`src/rtl/adder_seq_ctrl_if.sv`:
```
// Requester-side handshake for adder_seq_ctrl: start/operands in, busy/done/result out.
// ADDER_SEQ_SUB_EN adds the sub request bit.
interface adder_seq_ctrl_if #(parameter int NIBBLES = 4);
    localparam int W = 4 * NIBBLES;

    logic         start;
    logic [W-1:0] x;
    logic [W-1:0] y;
    logic         cin;
`ifdef ADDER_SEQ_SUB_EN
    logic         sub;
`endif
    logic         busy;
    logic         done;
    logic [W-1:0] sum;
    logic         cout;

`ifdef ADDER_SEQ_SUB_EN
    modport master (output start, x, y, cin, sub, input busy, done, sum, cout);
    modport slave  (input start, x, y, cin, sub, output busy, done, sum, cout);
`else
    modport master (output start, x, y, cin, input busy, done, sum, cout);
    modport slave  (input start, x, y, cin, output busy, done, sum, cout);
`endif
endinterface

```
`src/rtl/adder_seq_ctrl.sv`:
```
// Nibble-serial add sequencer driving one external 4-bit combinational adder, LSB first.
// Define ADDER_SEQ_SUB_EN to add the subtract request (y inverted, carry forced to 1).
module adder_seq_ctrl #(
    parameter int NIBBLES = 4
) (
    input  logic                  clk,
    input  logic                  rst_n,
    adder_seq_ctrl_if.slave       req,
    output logic [3:0]            add_a,
    output logic [3:0]            add_b,
    output logic                  add_ci,
    input  logic [3:0]            add_s,
    input  logic                  add_co
);
    localparam int IW = (NIBBLES > 1) ? $clog2(NIBBLES) : 1;

    // state  | meaning
    // S_IDLE | waiting for start, adder inputs parked at 0
    // S_RUN  | one nibble per cycle through the external adder
    // S_DONE | one-cycle done pulse, result stable
    typedef enum logic [1:0] {
        S_IDLE = 2'd0,
        S_RUN  = 2'd1,
        S_DONE = 2'd2
    } state_t;

    state_t                   state;
    state_t                   state_nxt;
    logic [IW-1:0]            idx;
    logic                     carry;
    logic [NIBBLES-1:0][3:0]  xr;
    logic [NIBBLES-1:0][3:0]  yr;
    logic [NIBBLES-1:0][3:0]  sum_r;
    logic                     cout_r;
    logic                     last;
    logic                     busy;
    logic                     done;

    assign last     = (idx == IW'(NIBBLES - 1));
    assign req.busy = busy;
    assign req.done = done;
    assign req.sum  = sum_r;
    assign req.cout = cout_r;

    always_ff @(posedge clk) begin
        if (!rst_n) begin
            state <= S_IDLE;
        end else begin
            state <= state_nxt;
        end
    end

    always_comb begin
        state_nxt = state;
        busy      = 1'b0;
        done      = 1'b0;
        add_a     = 4'h0;
        add_b     = 4'h0;
        add_ci    = 1'b0;
        case (state)
            S_IDLE: begin
                if (req.start) begin
                    state_nxt = S_RUN;
                end
            end
            S_RUN: begin
                busy   = 1'b1;
                add_a  = xr[idx];
                add_b  = yr[idx];
                add_ci = carry;
                if (last) begin
                    state_nxt = S_DONE;
                end
            end
            S_DONE: begin
                busy      = 1'b1;
                done      = 1'b1;
                state_nxt = S_IDLE;
            end
            default: begin
                state_nxt = S_IDLE;
            end
        endcase
    end

    always_ff @(posedge clk) begin
        if (!rst_n) begin
            idx    <= '0;
            carry  <= 1'b0;
            xr     <= '0;
            yr     <= '0;
            sum_r  <= '0;
            cout_r <= 1'b0;
        end else begin
            case (state)
                S_IDLE: begin
                    if (req.start) begin
                        xr  <= req.x;
                        idx <= '0;
`ifdef ADDER_SEQ_SUB_EN
                        // Two's-complement subtract: x + ~y + 1; cout=1 means no borrow.
                        yr    <= req.sub ? ~req.y : req.y;
                        carry <= req.sub ? 1'b1 : req.cin;
`else
                        yr    <= req.y;
                        carry <= req.cin;
`endif
                    end
                end
                S_RUN: begin
                    sum_r[idx] <= add_s;
                    carry      <= add_co;
                    if (last) begin
                        cout_r <= add_co;
                    end else begin
                        idx <= idx + 1'b1;
                    end
                end
                default: begin
                end
            endcase
        end
    end
endmodule

```
`src/flat_wrapper.sv`:
```
// flat-port wrapper written by rule: the top's interface ports become plain ports
module adder_seq_ctrl_flat 
#(
    parameter int NIBBLES = 4
)
  (clk, rst_n, add_a, add_b, add_ci, add_s, add_co, req_start, req_x, req_y, req_cin, req_busy, req_done, req_sum, req_cout);
  adder_seq_ctrl_if #(.NIBBLES(NIBBLES)) req_i ();
  input  logic clk;
  input  logic rst_n;
  output logic [3:0] add_a;
  output logic [3:0] add_b;
  output logic add_ci;
  input  logic [3:0] add_s;
  input  logic add_co;
  input wire logic [$bits(req_i.start)-1:0] req_start;
  input wire logic [$bits(req_i.x)-1:0] req_x;
  input wire logic [$bits(req_i.y)-1:0] req_y;
  input wire logic [$bits(req_i.cin)-1:0] req_cin;
  output wire logic [$bits(req_i.busy)-1:0] req_busy;
  output wire logic [$bits(req_i.done)-1:0] req_done;
  output wire logic [$bits(req_i.sum)-1:0] req_sum;
  output wire logic [$bits(req_i.cout)-1:0] req_cout;
  assign req_i.start = req_start;
  assign req_i.x = req_x;
  assign req_i.y = req_y;
  assign req_i.cin = req_cin;
  assign req_busy = req_i.busy;
  assign req_done = req_i.done;
  assign req_sum = req_i.sum;
  assign req_cout = req_i.cout;
  adder_seq_ctrl #(.NIBBLES(NIBBLES)) u_core (.clk(clk), .rst_n(rst_n), .req(req_i), .add_a(add_a), .add_b(add_b), .add_ci(add_ci), .add_s(add_s), .add_co(add_co));
endmodule
```
`config.mk`:
```
export PLATFORM = ihp-sg13g2
export DESIGN_NAME = adder_seq_ctrl_flat
export DESIGN_NICKNAME = d
export VERILOG_FILES = /design/src/rtl/adder_seq_ctrl_if.sv /design/src/rtl/adder_seq_ctrl.sv /design/src/flat_wrapper.sv
export SDC_FILE = /design/constraint.sdc
export NUM_CORES = 1
export LEC_CHECK = 0
export BUFFER_PORTS_ARGS = -buffer_cell sg13g2_buf_2
export CORE_UTILIZATION = 46
export CTS_CLUSTER_DIAMETER = 80
export CTS_CLUSTER_SIZE = 4
export DETAILED_ROUTE_END_ITERATION = 6
export GPL_TIMING_DRIVEN = 1
export PLACE_DENSITY = 0.74
export SYNTH_ARGS = -nofsm -noshare
export SYNTH_HDL_FRONTEND = slang
export SYNTH_SLANG_ARGS = --single-unit
```
`constraint.sdc`:
```
create_clock -name clk -period 1.47 [get_ports clk]
set_clock_uncertainty 0.2 [all_clocks]
set_input_delay 0.2205 -clock clk [delete_from_list [all_inputs] [get_ports clk]]
set_output_delay 0.2205 -clock clk [all_outputs]
set_load 0.005 [all_outputs]
```
Yosys cells after proc, flatten, opt, wreduce, memory -nomap -nowiden
Cells that the tools add are included.

RAM bits: 0. Memories: 0. Latch bits: 0. Bits in registers: 54. Output and inout port bits: 28. Word-level logic and storage cells: 54. ROM bits: 0.

Divide/modulo/power cells: 0. Eq/ne operators: 6. Bitwise operators: 0. Multiply operators: 0. Mux-type cells: 20. Shift-type cells: 0. $lt $le $gt $ge: 2. Add/subtract/negate cells: 1. Reduce and logical (&&, ||, !) cells: 9.

Operators with widths (count): 4-bit 2-to-1 mux (5); 4-bit binary-select mux with 2-bit select (2); 16-bit bitwise mux (1); 4-bit demux with 2-bit select (1); 2-bit 2-to-1 mux (4); 2-bit one-hot mux with 2 select lines (2); 2-bit AND reduction (4); 2-bit equality test (second input constant) (2); 1-bit 2-to-1 mux (4); 2-bit != test (second input constant) (2); 2-bit by 3-bit less-than comparator with 1-bit output (second input constant) (1); 3-bit AND reduction (1); 2-bit by 1-bit adder with 2-bit output (second input constant) (1); 2-bit by 1-bit equality test with 1-bit output (second input constant) (1); 2-bit by 1-bit >= comparator with 1-bit output (second input constant) (1); 2-bit logical NOT (1); 2-bit by 1-bit != test with 1-bit output (second input constant) (1); 1-bit one-hot mux with 2 select lines (1); 2-bit nonzero test (1); 2-bit OR reduction (1); 1-bit logical AND (1).

Longest topological paths before layout
Gate-level depths: netlist (run 1).

Depth after elaboration: 5. Mapped depth: 5. Depth with buffers taken out: 3.

Least setup slack after synthesis (run 1)
OpenSTA, ideal clock, no wires.

Path kind: register to output. Start point: register u_core.state[0]. End point: output port add_a[0]. Cell stages (with the launch flop): 5. Required time: 1050 ps. Data arrival time: 640 ps. Path buffers: 2. Slack: 410 ps. Cell sequence: dfrbpq_1 > buf_8 > nor2b_2 > buf_2 > and2_1.

Word-level cells in the longest chain between the ends: 2.

RTL lines: start, declared (line adder_seq_ctrl.sv:27) `state_t state;`; start signal, assigned (line adder_seq_ctrl.sv:49) `state <= state_nxt;`; 2-bit by 1-bit equality test with 1-bit output (line adder_seq_ctrl.sv:60) `case (state)`; 4-bit 2-to-1 mux (line adder_seq_ctrl.sv:60); end, declared (line flat_wrapper.sv:10) `output logic [3:0] add_a;`.

Every way passes these cells.

Final worst setup path (run 1)
Start point: register u_core.idx[0]. End point: output port add_b[2].

Word-level cells in the longest chain between the ends: 3.

RTL lines: start, declared (line adder_seq_ctrl.sv:29) `logic [IW-1:0] idx;`; start signal, assigned (line adder_seq_ctrl.sv:116) `idx <= idx + 1'b1;`; 4-bit binary-select mux with 2-bit select (line adder_seq_ctrl.sv:69) `add_b = yr[idx];`; 4-bit 2-to-1 mux (implied by the code) (line adder_seq_ctrl.sv:69); 4-bit 2-to-1 mux (line adder_seq_ctrl.sv:60); end, declared (line flat_wrapper.sv:11) `output logic [3:0] add_b;`.

Every way passes these cells. The select of a mux whose other input is x is not followed.

==> key figures, run 1 <==
Logic synthesis
  – Syn. warnings: 1
  – Seq cells post-synth: 54
  – Ys flop type: dfrbpq_1
  – Top cells by count, synth: dfrbpq_1 (54), o21ai_1 (44), a21oi_1 (43), nand3_1 (36), and2_1 (20)
  – Synthesized area per cell: 18.4 sq um
  – Most numerous cell in the Yosys netlist: dfrbpq_1
  – Post-synth top area cell: dfrbpq_1
  – Dominant cells by area after synthesis: dfrbpq_1 (53%), o21ai_1 (8.0%), a21oi_1 (7.9%)
  – Synth top area share: 53.3%
  – Yosys cell types: 25
  – Synth Cell Area: 4960 sq um
  – Synth Instances: 270
  – Sequential share of the synthesized area: 53.3%

STA
  – Post-route setup slack: 0.0608 ns
  – Final setup TNS: 0 ns
  – Slew @ Worst Pin: 0.221 ns
  – RSZ-0062 raised after global routing: false
  – Final Hold Fails: 0
  – Final setup vio count: 0
  – Final cycle utilization of the critical path: 95.9%
  – Achievable Freq: 0.710 GHz
  – Min Tclk post-route: 1.41 ns
  – Max-fanout violation count: 0
  – Final Max Slew Viols: 0
  – Slew Limit Headroom: 91.2%

Die
  – Initial Util: 47.1%
  – Chip height: 139 microns
  – I/O Pins: 69
  – Die width: 139 microns
  – Total Die Area: 19,300 sq um
  – # Taps: 0
  – Rows: 27
  – Core ar.: 10,500 sq um

Clock tree
  – CTS Buffer Depth: 2
  – Clk Latency, worst-skew pair: 0.23 ns
  – Reg clk slew, reported paths: 0.05 ns
  – CTS tree: built
  – Clock Sinks: 54
  – CTS Buf Count: 9
  – Depth of the CTS H-tree: 3
  – Clock Root Buffer: buf_4

Worst setup path
  – Worst Path Arrival: 0.99 ns
  – Setup crit start kind: flip-flop
  – Crit Path Max Fanout: 7
  – Worst Setup Path Type: flip-flop to primary output
  – Critical register-to-register path startpoint: u_core.state[0]$_SDFFE_PN0P_
  – WP data required: 1.05 ns
  – Critical Path Start: u_core.idx[0]$_SDFFE_PN0P_
  – Worst Setup End Kind: primary output

Placed design
  – Dpl cells: 404
  – PortBufs: 68
  – Pre-CTS WS: 0.153 ns
  – DP HPWL: 7910 microns
  – Placed Area: 6010 sq um
  – GPL Wtd Cong: 0.481

Route
  – Drt total wl: 10,400 microns
  – Residual DRC: 0
  – DR WL Metal3: 4230 microns
  – DR WL/cell: 22.8 microns
  – Wire length on Metal4: 236 microns
  – Antenna Nets Post-Route: 0
  – Drt pass-1 iters: 4
  – DRT iter0 DRCs: 112
  – Via-to-Cell Ratio: 5.51
  – Vias: 2,503
  – Length of routed wiring on Metal2: 5890 microns

GRT
  – Largest net degree at the start of global routing: 9
  – Initial antenna violation count: 0
  – Global-route wire length before repair: 16,600 microns
  – GRT Total Usage: 7.59%
  – Global route overflow: 0
  – Vias in the first global route: 2,627

Cells and area
  – Area delta synth->final: 36.8%
  – Area of the multi-input gates: 2010 sq um
  – Cell area after layout: 6790 sq um
  – FF/Latch Area: 2650 sq um
  – Utilization after layout: 64.4%
  – Share of layout cells above drive strength 1: 20.5%
  – Layout Nets: 495
  – Ant diodes: 0
  – # fillers: 542
  – Finished Layout Cells: 454

Pwr
  – Leak: 0.275 uW
  – Worst VDD drop: 3.52 mV
  – PwrDens: 442 nW/um^2

Status
  – Status: complete, no violations

Hold path
  – Hold Path Class: primary input to flip-flop
  – Hold Crit Start: req_cin

Run
  – Max Cap Violations: 0
## layout make-up
class,count,share of cell area [%]
inverter,5,0.401
tie,54,5.78
sequential,54,39.1
multi-input combinational,183,29.6
clock inverter,2,0.160
clock buffer,9,1.93
timing repair buffer,147,23.0
## state kept, by name, summed over array words and instances, names as in the netlist
name             cells
u_core.req.sum      16
u_core.xr           16
u_core.yr           16
u_core.idx           2
u_core.state         2
u_core.carry         1
u_core.req.cout      1
## critical path, stage by stage, from the launching register on
cell      delay, ns
dfrbpq_2       0.22
buf_8          0.11
mux4_1         0.24
and2_1         0.09
buf_2          0.08
## power breakdown
group / internal [uW] / switching, uW
Clock: 230 / 306
Sequential: 2070 / 27.2
Combinational: 199 / 174
Total: 2490 / 507
## placed cells by master, fill, tap and decap left out, types with 2 or more instances in the layout
cell            n
and2_1         20
nand2_1         2
tiehi          54
nor3_2          2
buf_2          75
dfrbpq_1       51
dfrbpq_2        3
dlygate4sd3_1  38
nand2b_1        3
nor2_1          2
o21ai_1        44
buf_1          33
nor2b_2         2
nand3_1        36
inv_1           7
mux4_1          8
mux2_1          9
nor2b_1         2
nand4_1         5
a21oi_1        43
buf_4           9
## final timing paths
kind / slack (ns) / end / cells after the start
setup / recovery: 0.06 / add_b[2] / 4
hold / removal: 0.06 / u_core.carry$_SDFFE_PN0P_ / 4
setup reg to reg: 0.21 / u_core.req.sum[13]$_SDFFE_PN0P_ / 5
hold reg to reg: 0.11 / u_core.req.sum[6]$_SDFFE_PN0P_ / 2
## per-layer routing
layer / global-route usage, % / vias up / part of all wire, %
Metal1: - / 1328 / -
Metal2: 20.8 / 1130 / 57
Metal3: 10.8 / 45 / 41
Metal4: 0 / 0 / 2.3
Metal5: 0 / - / 0
## what timing repair did
action / in CTS / in global routing
resized for setup: 1 / 3
setup buffers: 1 / 0
hold buffers: 38 / 0
endpoints found under the hold margin: 42 / 0
setup endpoints to repair: 9 / 10
## cell families after synthesis
family	after synthesis	synth area share, %
simple gates	77	14.7
flops	54	53.3
mux	17	9.44
compound gates	89	16.4
other cells	1	0.146
buf+inv	32	6.00
## per-stage QoR
| stage | hold WS [ns] | total power [uW] |
|---|---|---|
| finish | 0.0560 | 3000 |
| global placement | 0.0964 | 2420 |
| global route | 0.0534 | 3120 |
| detailed placement | 0.101 | 2420 |
| floorplan | 0.0844 | 2320 |
| CTS | 0.0482 | 3020 |
No activity file was read; power rests on OpenSTA's default activity.
==> run 2, diff against run 1 <==
--- a/config.mk
+++ b/config.mk
@@ -6,12 +6,15 @@
 export NUM_CORES = 1
 export LEC_CHECK = 0
 export BUFFER_PORTS_ARGS = -buffer_cell sg13g2_buf_2
-export CORE_UTILIZATION = 46
+export CELL_PAD_IN_SITES_DETAIL_PLACEMENT = 1
+export CELL_PAD_IN_SITES_GLOBAL_PLACEMENT = 1
+export CORE_ASPECT_RATIO = 1.4
+export CORE_UTILIZATION = 43
 export CTS_CLUSTER_DIAMETER = 80
 export CTS_CLUSTER_SIZE = 4
 export DETAILED_ROUTE_END_ITERATION = 6
 export GPL_TIMING_DRIVEN = 1
-export PLACE_DENSITY = 0.74
+export PLACE_DENSITY = 0.84
 export SYNTH_ARGS = -nofsm -noshare
 export SYNTH_HDL_FRONTEND = slang
 export SYNTH_SLANG_ARGS = --single-unit
==> run 2 against run 1 <==
Against the previous run: power is 1.8% higher; worst hold slack got worse by 0.010 ns; largest power group unchanged; wire length is 19% higher; sequential share of layout area down 0.55 points; maximum frequency is 0.62% higher; global-route usage grew 1.1 points; via count up 1.5%; critical endpoint unchanged; cell count up 1.5%; worst setup slack gained 0.0087 ns; die area up 5.7%; register-to-register slack is essentially flat.
==> key figures, run 2 (synthesized netlist as in run 1, its figures left out) <==
STA
  – Min Tclk post-route: 1.40 ns (was 1.41 ns)
  – Slew Limit Headroom: 91.0% (was 91.2%)
  – Slew @ Worst Pin: 0.226 ns (was 0.221 ns)
  – Final cycle utilization of the critical path: 95.3% (was 95.9%)
  – Final Hold Fails: 0 (unchanged)
  – Max-fanout violation count: 0 (unchanged)
  – Achievable Freq: 0.714 GHz (was 0.710 GHz)
  – Final setup vio count: 0 (unchanged)
  – Final Max Slew Viols: 0 (unchanged)

Die
  – Rows: 33 (was 27)
  – Die width: 126 microns (was 139 microns)
  – I/O Pins: 69 (unchanged)
  – Core ar.: 11,300 sq um (was 10,500 sq um)
  – Initial Util: 44.1% (was 47.1%)
  – # Taps: 0 (unchanged)
  – Total Die Area: 20,400 sq um (was 19,300 sq um)
  – Chip height: 162 microns (was 139 microns)

Clock tree
  – Reg clk slew, reported paths: 0.06 ns (was 0.05 ns)
  – CTS tree: built (unchanged)
  – CTS Buffer Depth: 2 (unchanged)
  – Clk Latency, worst-skew pair: 0.24 ns (was 0.23 ns)
  – Clock Sinks: 54 (unchanged)
  – Depth of the CTS H-tree: 3 (unchanged)
  – CTS Buf Count: 9 (unchanged)
  – Clock Root Buffer: buf_4 (unchanged)

GRT
  – Largest net degree at the start of global routing: 9 (unchanged)
  – Initial antenna violation count: 0 (unchanged)
  – Global route overflow: 0 (unchanged)
  – Vias in the first global route: 2,810 (was 2,627)
  – Global-route wire length before repair: 19,500 microns (was 16,600 microns)
  – GRT Total Usage: 8.72% (was 7.59%)

Placed design
  – DP HPWL: 8950 microns (was 7910 microns)
  – Placed Area: 6060 sq um (was 6010 sq um)
  – GPL Wtd Cong: 0.489 (was 0.481)
  – Dpl cells: 407 (was 404)
  – PortBufs: 68 (unchanged)

Pwr
  – Leak: 0.269 uW (was 0.275 uW)
  – PwrDens: 444 nW/um^2 (was 442 nW/um^2)
  – Pwr Total: 3060 uW (was 3000 uW)
  – Worst VDD drop: 3.19 mV (was 3.52 mV)

Cells and area
  – Utilization after layout: 61.1% (was 64.4%)
  – Area delta synth->final: 38.7% (was 36.8%)
  – Finished Layout Cells: 461 (was 454)
  – # fillers: 737 (was 542)
  – Layout Nets: 502 (was 495)
  – Commonest cells after routing, fill and taps aside: buf_2 (78), tiehi (54), dfrbpq_1 (51) (was buf_2 (75), tiehi (54), dfrbpq_1 (51))
  – Share of layout cells above drive strength 1: 21.5% (was 20.5%)
  – Ant diodes: 0 (unchanged)
  – Cell area after layout: 6880 sq um (was 6790 sq um)
  – Commonest non-fill, non-tap cell in the layout: buf_2 (unchanged)

Route
  – Drt pass-1 iters: 4 (unchanged)
  – Via-to-Cell Ratio: 5.51 (about the same)
  – DR WL/cell: 26.7 microns (was 22.8 microns)
  – Vias: 2,540 (was 2,503)
  – Residual DRC: 0 (unchanged)
  – DRT iter0 DRCs: 114 (was 112)
  – Antenna Nets Post-Route: 0 (unchanged)
  – Drt total wl: 12,300 microns (was 10,400 microns)

Worst setup path
  – Max incr delay on CP: 0.23 ns (was 0.24 ns)
  – Worst Setup End Kind: primary output (unchanged)
  – Worst Setup Path Type: flip-flop to primary output (unchanged)
  – CP cell instances: buf_8 > mux4_1 > and2_1 > buf_2 (unchanged)
  – Worst Path Arrival: 0.98 ns (was 0.99 ns)
  – Slowest CP cell: dfrbpq_2 (was mux4_1)
  – CP delay by family, top: flip-flops (was multiplexers)
  – WP data required: 1.05 ns (about the same)
  – Crit Path Max Fanout: 8 (was 7)
  – Setup crit start kind: flip-flop (unchanged)
  – Worst path buffer plus inverter count: 2 (unchanged)

Hold path
  – Hold Path Class: primary input to flip-flop (unchanged)

Run
  – Max Cap Violations: 0 (unchanged)

Status
  – Status: complete, no violations (unchanged)
## run 2: cell count changes in the layout (fill, tap and decap cells not counted)
cell | previous run | this run
buf_1 | 33 | 34
buf_4 | 9 | 10
buf_8 | 1 | 3
buf_2 | 75 | 78
## run 2: metal layers
metal | routed length, microns | vias up | share of wire, % | GRT usage (%)
Metal1 | - | 1347 | - | -
Metal2 | 7470 | 1144 | 61 | 24.7
Metal3 | 4390 | 49 | 36 | 11.2
Metal4 | 449 | 0 | 3.6 | 0.793
Metal5 | 0 | - | 0 | 0
## run 2: area by class of cell
type                    instances  area (sq um)  share of cell area, %
inverters                       5          27.2                  0.395
flip-flops and latches         54          2650                   38.5
tie cells                      54           392                   5.69
clock buffers                   9           131                   1.90
clock inverters                 2          10.9                  0.158
repair buffers                154          1660                   24.1
multi-input cells             183          2010                   29.2
## run 2: power breakdown
group	total, uW	internal (uW)	switching (uW)
sequential	2090	2060	28.8
combinational	402	211	191
clock	562	231	331
total	3060	2500	551
## run 2: through the flow
stage               setup slack [ns]  hold WS (ns)  setup TNS [ns]
floorplan                      0.410        0.0844               0
global placement               0.222        0.0957               0
detailed placement             0.172         0.100               0
CTS                           0.0247        0.0358               0
global route                -0.00847        0.0334        -0.00847
finish                        0.0695        0.0460               0
## run 2: worst reg2reg max path: stages, from the launching register on
cell      delay [ns]
dfrbpq_1        0.22
nor2b_1         0.08
buf_1           0.16
buf_1           0.22
nand3_1         0.13
a21oi_1         0.12
## run 2: timing repair
| item | in CTS | in global routing |
|---|---|---|
| endpoints found under the setup margin | 9 | 9 |
| cloned | 0 | 0 |
| hold buffers | 38 | 0 |
| gates resized for setup | 3 | 6 |
| hold endpoints to repair | 41 | 0 |
| setup buffers | 2 | 3 |
## run 2: final timing paths
path | start | to | slack [ns] | cells after the start
worst min register to register | u_core.xr[3]$_SDFFE_PN0P_ | u_core.xr[3]$_SDFFE_PN0P_ | 0.11 | 2
worst max-delay path | u_core.idx[0]$_SDFFE_PN0P_ | add_b[2] | 0.07 | 4
worst min-delay path | req_cin | u_core.carry$_SDFFE_PN0P_ | 0.05 | 4
worst max register to register | u_core.state[1]$_SDFFE_PN0P_ | u_core.xr[13]$_SDFFE_PN0P_ | 0.21 | 5
==> run 3, diff against run 2 <==
--- a/config.mk
+++ b/config.mk
@@ -5,6 +5,7 @@
 export SDC_FILE = /design/constraint.sdc
 export NUM_CORES = 1
 export LEC_CHECK = 0
+export ABC_AREA = 1
 export BUFFER_PORTS_ARGS = -buffer_cell sg13g2_buf_2
 export CELL_PAD_IN_SITES_DETAIL_PLACEMENT = 1
 export CELL_PAD_IN_SITES_GLOBAL_PLACEMENT = 1
@@ -14,7 +15,7 @@
 export CTS_CLUSTER_SIZE = 4
 export DETAILED_ROUTE_END_ITERATION = 6
 export GPL_TIMING_DRIVEN = 1
-export PLACE_DENSITY = 0.84
+export PLACE_DENSITY = 0.85
 export SYNTH_ARGS = -nofsm -noshare
 export SYNTH_HDL_FRONTEND = slang
 export SYNTH_SLANG_ARGS = --single-unit
==> run 3 against run 2 <==
Against the previous run: worst setup slack lost 0.036 ns; combinational power up 11%; first-iteration DRC count increased by 38%; sequential share of layout area shrank 1.4 points.
==> key figures, run 3 <==
Status
  – Status: complete, no violations (unchanged)

Clock tree
  – Depth of the CTS H-tree: 3 (unchanged)
  – CTS Buf Count: 9 (unchanged)
  – Clock Root Buffer: buf_4 (unchanged)
  – Clock Sinks: 54 (unchanged)
  – Reg clk slew, reported paths: 0.05 ns (was 0.06 ns)
  – CTS tree: built (unchanged)
  – CTS Buffer Depth: 2 (unchanged)
  – Clk Latency, worst-skew pair: 0.24 ns (about the same)

Route
  – Vias: 2,683 (was 2,540)
  – DR WL Metal3: 4350 microns (was 4390 microns)
  – Drt pass-1 iters: 4 (unchanged)
  – DR WL/cell: 23.4 microns (was 26.7 microns)
  – Residual DRC: 0 (unchanged)
  – Drt total wl: 12,400 microns (was 12,300 microns)
  – Antenna Nets Post-Route: 0 (unchanged)
  – Via-to-Cell Ratio: 5.08 (was 5.51)
  – Wire length on Metal4: 402 microns (was 449 microns)
  – DRT iter0 DRCs: 157 (was 114)
  – Length of routed wiring on Metal2: 7630 microns (was 7470 microns)

STA
  – Final Hold Fails: 0 (unchanged)
  – Slew @ Worst Pin: 0.244 ns (was 0.226 ns)
  – Max-fanout violation count: 0 (unchanged)
  – Achievable Freq: 0.696 GHz (was 0.714 GHz)
  – Post-route setup slack: 0.0333 ns (was 0.0695 ns)
  – Slew Limit Headroom: 90.3% (was 91.0%)
  – Final Max Slew Viols: 0 (unchanged)
  – Final setup vio count: 0 (unchanged)
  – Min Tclk post-route: 1.44 ns (was 1.40 ns)
  – Hold WS: 0.0210 ns (was 0.0460 ns)
  – Final cycle utilization of the critical path: 97.7% (was 95.3%)

Logic synthesis
  – Top cells by count, synth: nor2_1 (99), dfrbpq_1 (54), nand2_1 (52), nand3_1 (39), nor3_2 (28) (was dfrbpq_1 (54), o21ai_1 (44), a21oi_1 (43), nand3_1 (36), and2_1 (20))
  – Ys flop type: dfrbpq_1 (unchanged)
  – Yosys cell types: 20 (was 25)
  – Post-synthesis simple-gate area fraction: 42.8% (was 14.7%)
  – Main combinational cell family by area after synthesis: simple AND/OR/NAND/NOR gates (was compound AO/OA/AOI/OAI gates)
  – Synth Instances: 344 (was 270)
  – Post-synth top area cell: dfrbpq_1 (unchanged)
  – Seq cells post-synth: 54 (unchanged)
  – Synthesized area per cell: 15.4 sq um (was 18.4 sq um)
  – Compound-cell area share of the yosys netlist: 0.857% (was 16.4%)
  – Post-synthesis mux area share: 0% (was 9.44%)
  – Synth Cell Area: 5290 sq um (was 4960 sq um)
  – Syn. warnings: 1 (unchanged)
  – Most numerous cell in the Yosys netlist: nor2_1 (was dfrbpq_1)
  – Dominant cells by area after synthesis: dfrbpq_1 (50%), nor2_1 (14%), nor3_2 (8.6%) (was dfrbpq_1 (53%), o21ai_1 (8.0%), a21oi_1 (7.9%))
  – Synth top area share: 50.0% (was 53.3%)
  – Sequential share of the synthesized area: 50.0% (was 53.3%)
  – Xor/xnor share of the synthesized area: 0% (unchanged)

GRT
  – GRT busiest layer: Metal2 (unchanged)
  – GRT Total Usage: 7.88% (was 8.72%)
  – Metal3 usage: 9.86% (was 11.2%)
  – Vias in the first global route: 2,839 (was 2,810)
  – Global-route wire length before repair: 19,000 microns (was 19,500 microns)
  – Initial antenna violation count: 0 (unchanged)
  – Metal4 Use GR: 0.126% (was 0.793%)
  – Largest net degree at the start of global routing: 9 (unchanged)
  – Metal2 Track Usage GR: 22.7% (was 24.7%)
  – Global route overflow: 0 (unchanged)

Pwr
  – P_sw: 599 uW (was 551 uW)
  – Clock power share: 17.6% (was 18.4%)
  – Sw Share: 19.1% (was 18.0%)
  – Combinational power share: 14.3% (was 13.2%)
  – Leak: 0.286 uW (was 0.269 uW)
  – Pint: 2530 uW (was 2500 uW)
  – PwrDens: 439 nW/um^2 (was 444 nW/um^2)
  – Worst VDD drop: 5.63 mV (was 3.19 mV)
  – Seq pwr share: 68.1% (was 68.5%)

Cells and area
  – Utilization after layout: 59.6% (was 61.1%)
  – Share of layout cells above drive strength 1: 29.5% (was 21.5%)
  – Finished Layout Cells: 528 (was 461)
  – # fillers: 842 (was 737)
  – Ant diodes: 0 (unchanged)
  – Commonest cells after routing, fill and taps aside: nor2_1 (89), buf_2 (74), tiehi (54) (was buf_2 (78), tiehi (54), dfrbpq_1 (51))
  – Commonest non-fill, non-tap cell in the layout: nor2_1 (was buf_2)
  – Area delta synth->final: 34.7% (was 38.7%)
  – Layout Nets: 569 (was 502)

Worst setup path
  – WP data required: 1.05 ns (about the same)
  – Crit Path Max Fanout: 7 (was 8)
  – R2R depth: 8 (was 5)
  – Critical Path Start: u_core.idx[0]$_SDFFE_PN0P_ (unchanged)
  – Worst Path Arrival: 1.02 ns (was 0.98 ns)
  – Worst Setup Path Type: flip-flop to primary output (unchanged)
  – End of the critical path: add_b[3] (was add_b[2])
  – Critical register-to-register path startpoint: u_core.idx[0]$_SDFFE_PN0P_ (was u_core.state[1]$_SDFFE_PN0P_)
  – Worst Setup End Kind: primary output (unchanged)
  – Slack of the worst reg-to-reg path: 0.16 ns (was 0.21 ns)
  – Setup crit start kind: flip-flop (unchanged)
  – RR Endpoint: u_core.req.sum[0]$_SDFFE_PN0P_ (was u_core.xr[13]$_SDFFE_PN0P_)

Die
  – I/O Pins: 69 (unchanged)
  – Die width: 129 microns (was 126 microns)
  – Initial Util: 44.2% (was 44.1%)
  – Rows: 34 (was 33)
  – Total Die Area: 21,400 sq um (was 20,400 sq um)
  – # Taps: 0 (unchanged)
  – Chip height: 166 microns (was 162 microns)
  – Core ar.: 12,000 sq um (was 11,300 sq um)

Placed design
  – GPL Wtd Cong: 0.493 (was 0.489)
  – Dpl cells: 479 (was 407)
  – PortBufs: 68 (unchanged)
  – Pre-CTS WS: 0.194 ns (was 0.172 ns)
  – DP HPWL: 9020 microns (was 8950 microns)

Hold path
  – Hold Path Class: primary input to flip-flop (unchanged)
  – Worst hold path depth: 3 (was 4)

Run
  – Max Cap Violations: 0 (unchanged)
[run 3: cell count changes after synthesis, moves of 20 or more]
cell / change
nor3_2: +26
nand2_1: +50
a21oi_1: -40
nor2_1: +97
o21ai_1: -42
and2_1: -20
[run 3: logic make-up (layout without fill, tap and decap cells)]
| logic type | Yosys count | count (layout) |
|---|---|---|
| buffers and inverters | 29 | 160 |
| other | 1 | 54 |
| and+or+nand+nor | 255 | 255 |
| DFF | 54 | 54 |
| AOI/OAI and AO/OA | 5 | 5 |
[run 3: timing repair]
| action | in CTS | in global routing |
|---|---|---|
| setup buffers | 2 | 6 |
| pin swaps | 1 | 2 |
| hold buffers | 30 | 0 |
| resized for setup | 5 | 31 |
| setup endpoints to repair | 7 | 9 |
| hold endpoints to repair | 31 | 0 |
[run 3: metal layers]
layer | vias to the layer above | share of wire (%)
Metal5 | - | 0
Metal4 | 0 | 3.2
Metal3 | 46 | 35
Metal2 | 1183 | 62
Metal1 | 1454 | -
[run 3: how the worst min path moves through the flow]
| stage | start | slack (ns) | to |
|---|---|---|---|
| finish | req_x[5] | 0.02 | u_core.xr[5]$_SDFFE_PN0P_ |
| global route | req_y[11] | 0.01 | u_core.yr[11]$_SDFFE_PN0P_ |
| CTS | req_x[5] | 0.02 | u_core.xr[5]$_SDFFE_PN0P_ |
| detailed placement | u_core.req.cout$_SDFFE_PN0P_ | 0.1 | u_core.req.cout$_SDFFE_PN0P_ |
| global placement | u_core.req.cout$_SDFFE_PN0P_ | 0.08 | u_core.req.cout$_SDFFE_PN0P_ |
| floorplan | u_core.req.cout$_SDFFE_PN0P_ | 0.08 | u_core.req.cout$_SDFFE_PN0P_ |
[run 3: through the flow]
stage	total power (uW)	setup TNS [ns]	area, sq um
after global routing	3250	-0.149	7130
after floorplan	2390	0	5680
after CTS	3090	0	6940
after global placement	2490	0	6280
after detailed placement	2500	0	6280
final	3130	0	7130
[run 3: layout make-up]
class                           instances  area [sq um]  share of cell area [%]
Sequential cell                        54          2650                    37.1
Multi-Input combinational cell        260          2390                    33.5
Timing Repair Buffer                  138          1490                    20.9
Tie cell                               54           392                    5.49
Clock buffer                            9           131                    1.83
Inverter                               11          76.2                    1.07
Clock inverter                          2          10.9                   0.153
[run 3: power groups by stage]
| stage | Clock, uW | Combinational, uW | Sequential (uW) |
|---|---|---|---|
| 2_1_floorplan | 0 | 242 | 2140 |
| 6_report | 552 | 448 | 2130 |
| 5_1_grt | 612 | 497 | 2140 |
| 3_5_place_dp | 0 | 347 | 2160 |
| 4_1_cts | 562 | 400 | 2130 |
| 3_3_place_gp | 0 | 334 | 2160 |
[run 3: critical path: stages (launching register included)]
cell	delay, ns
dfrbpq_2	0.25
buf_1	0.14
nand3_1	0.12
nand2_1	0.08
nor2_2	0.04
nor2_2	0.06
buf_2	0.09
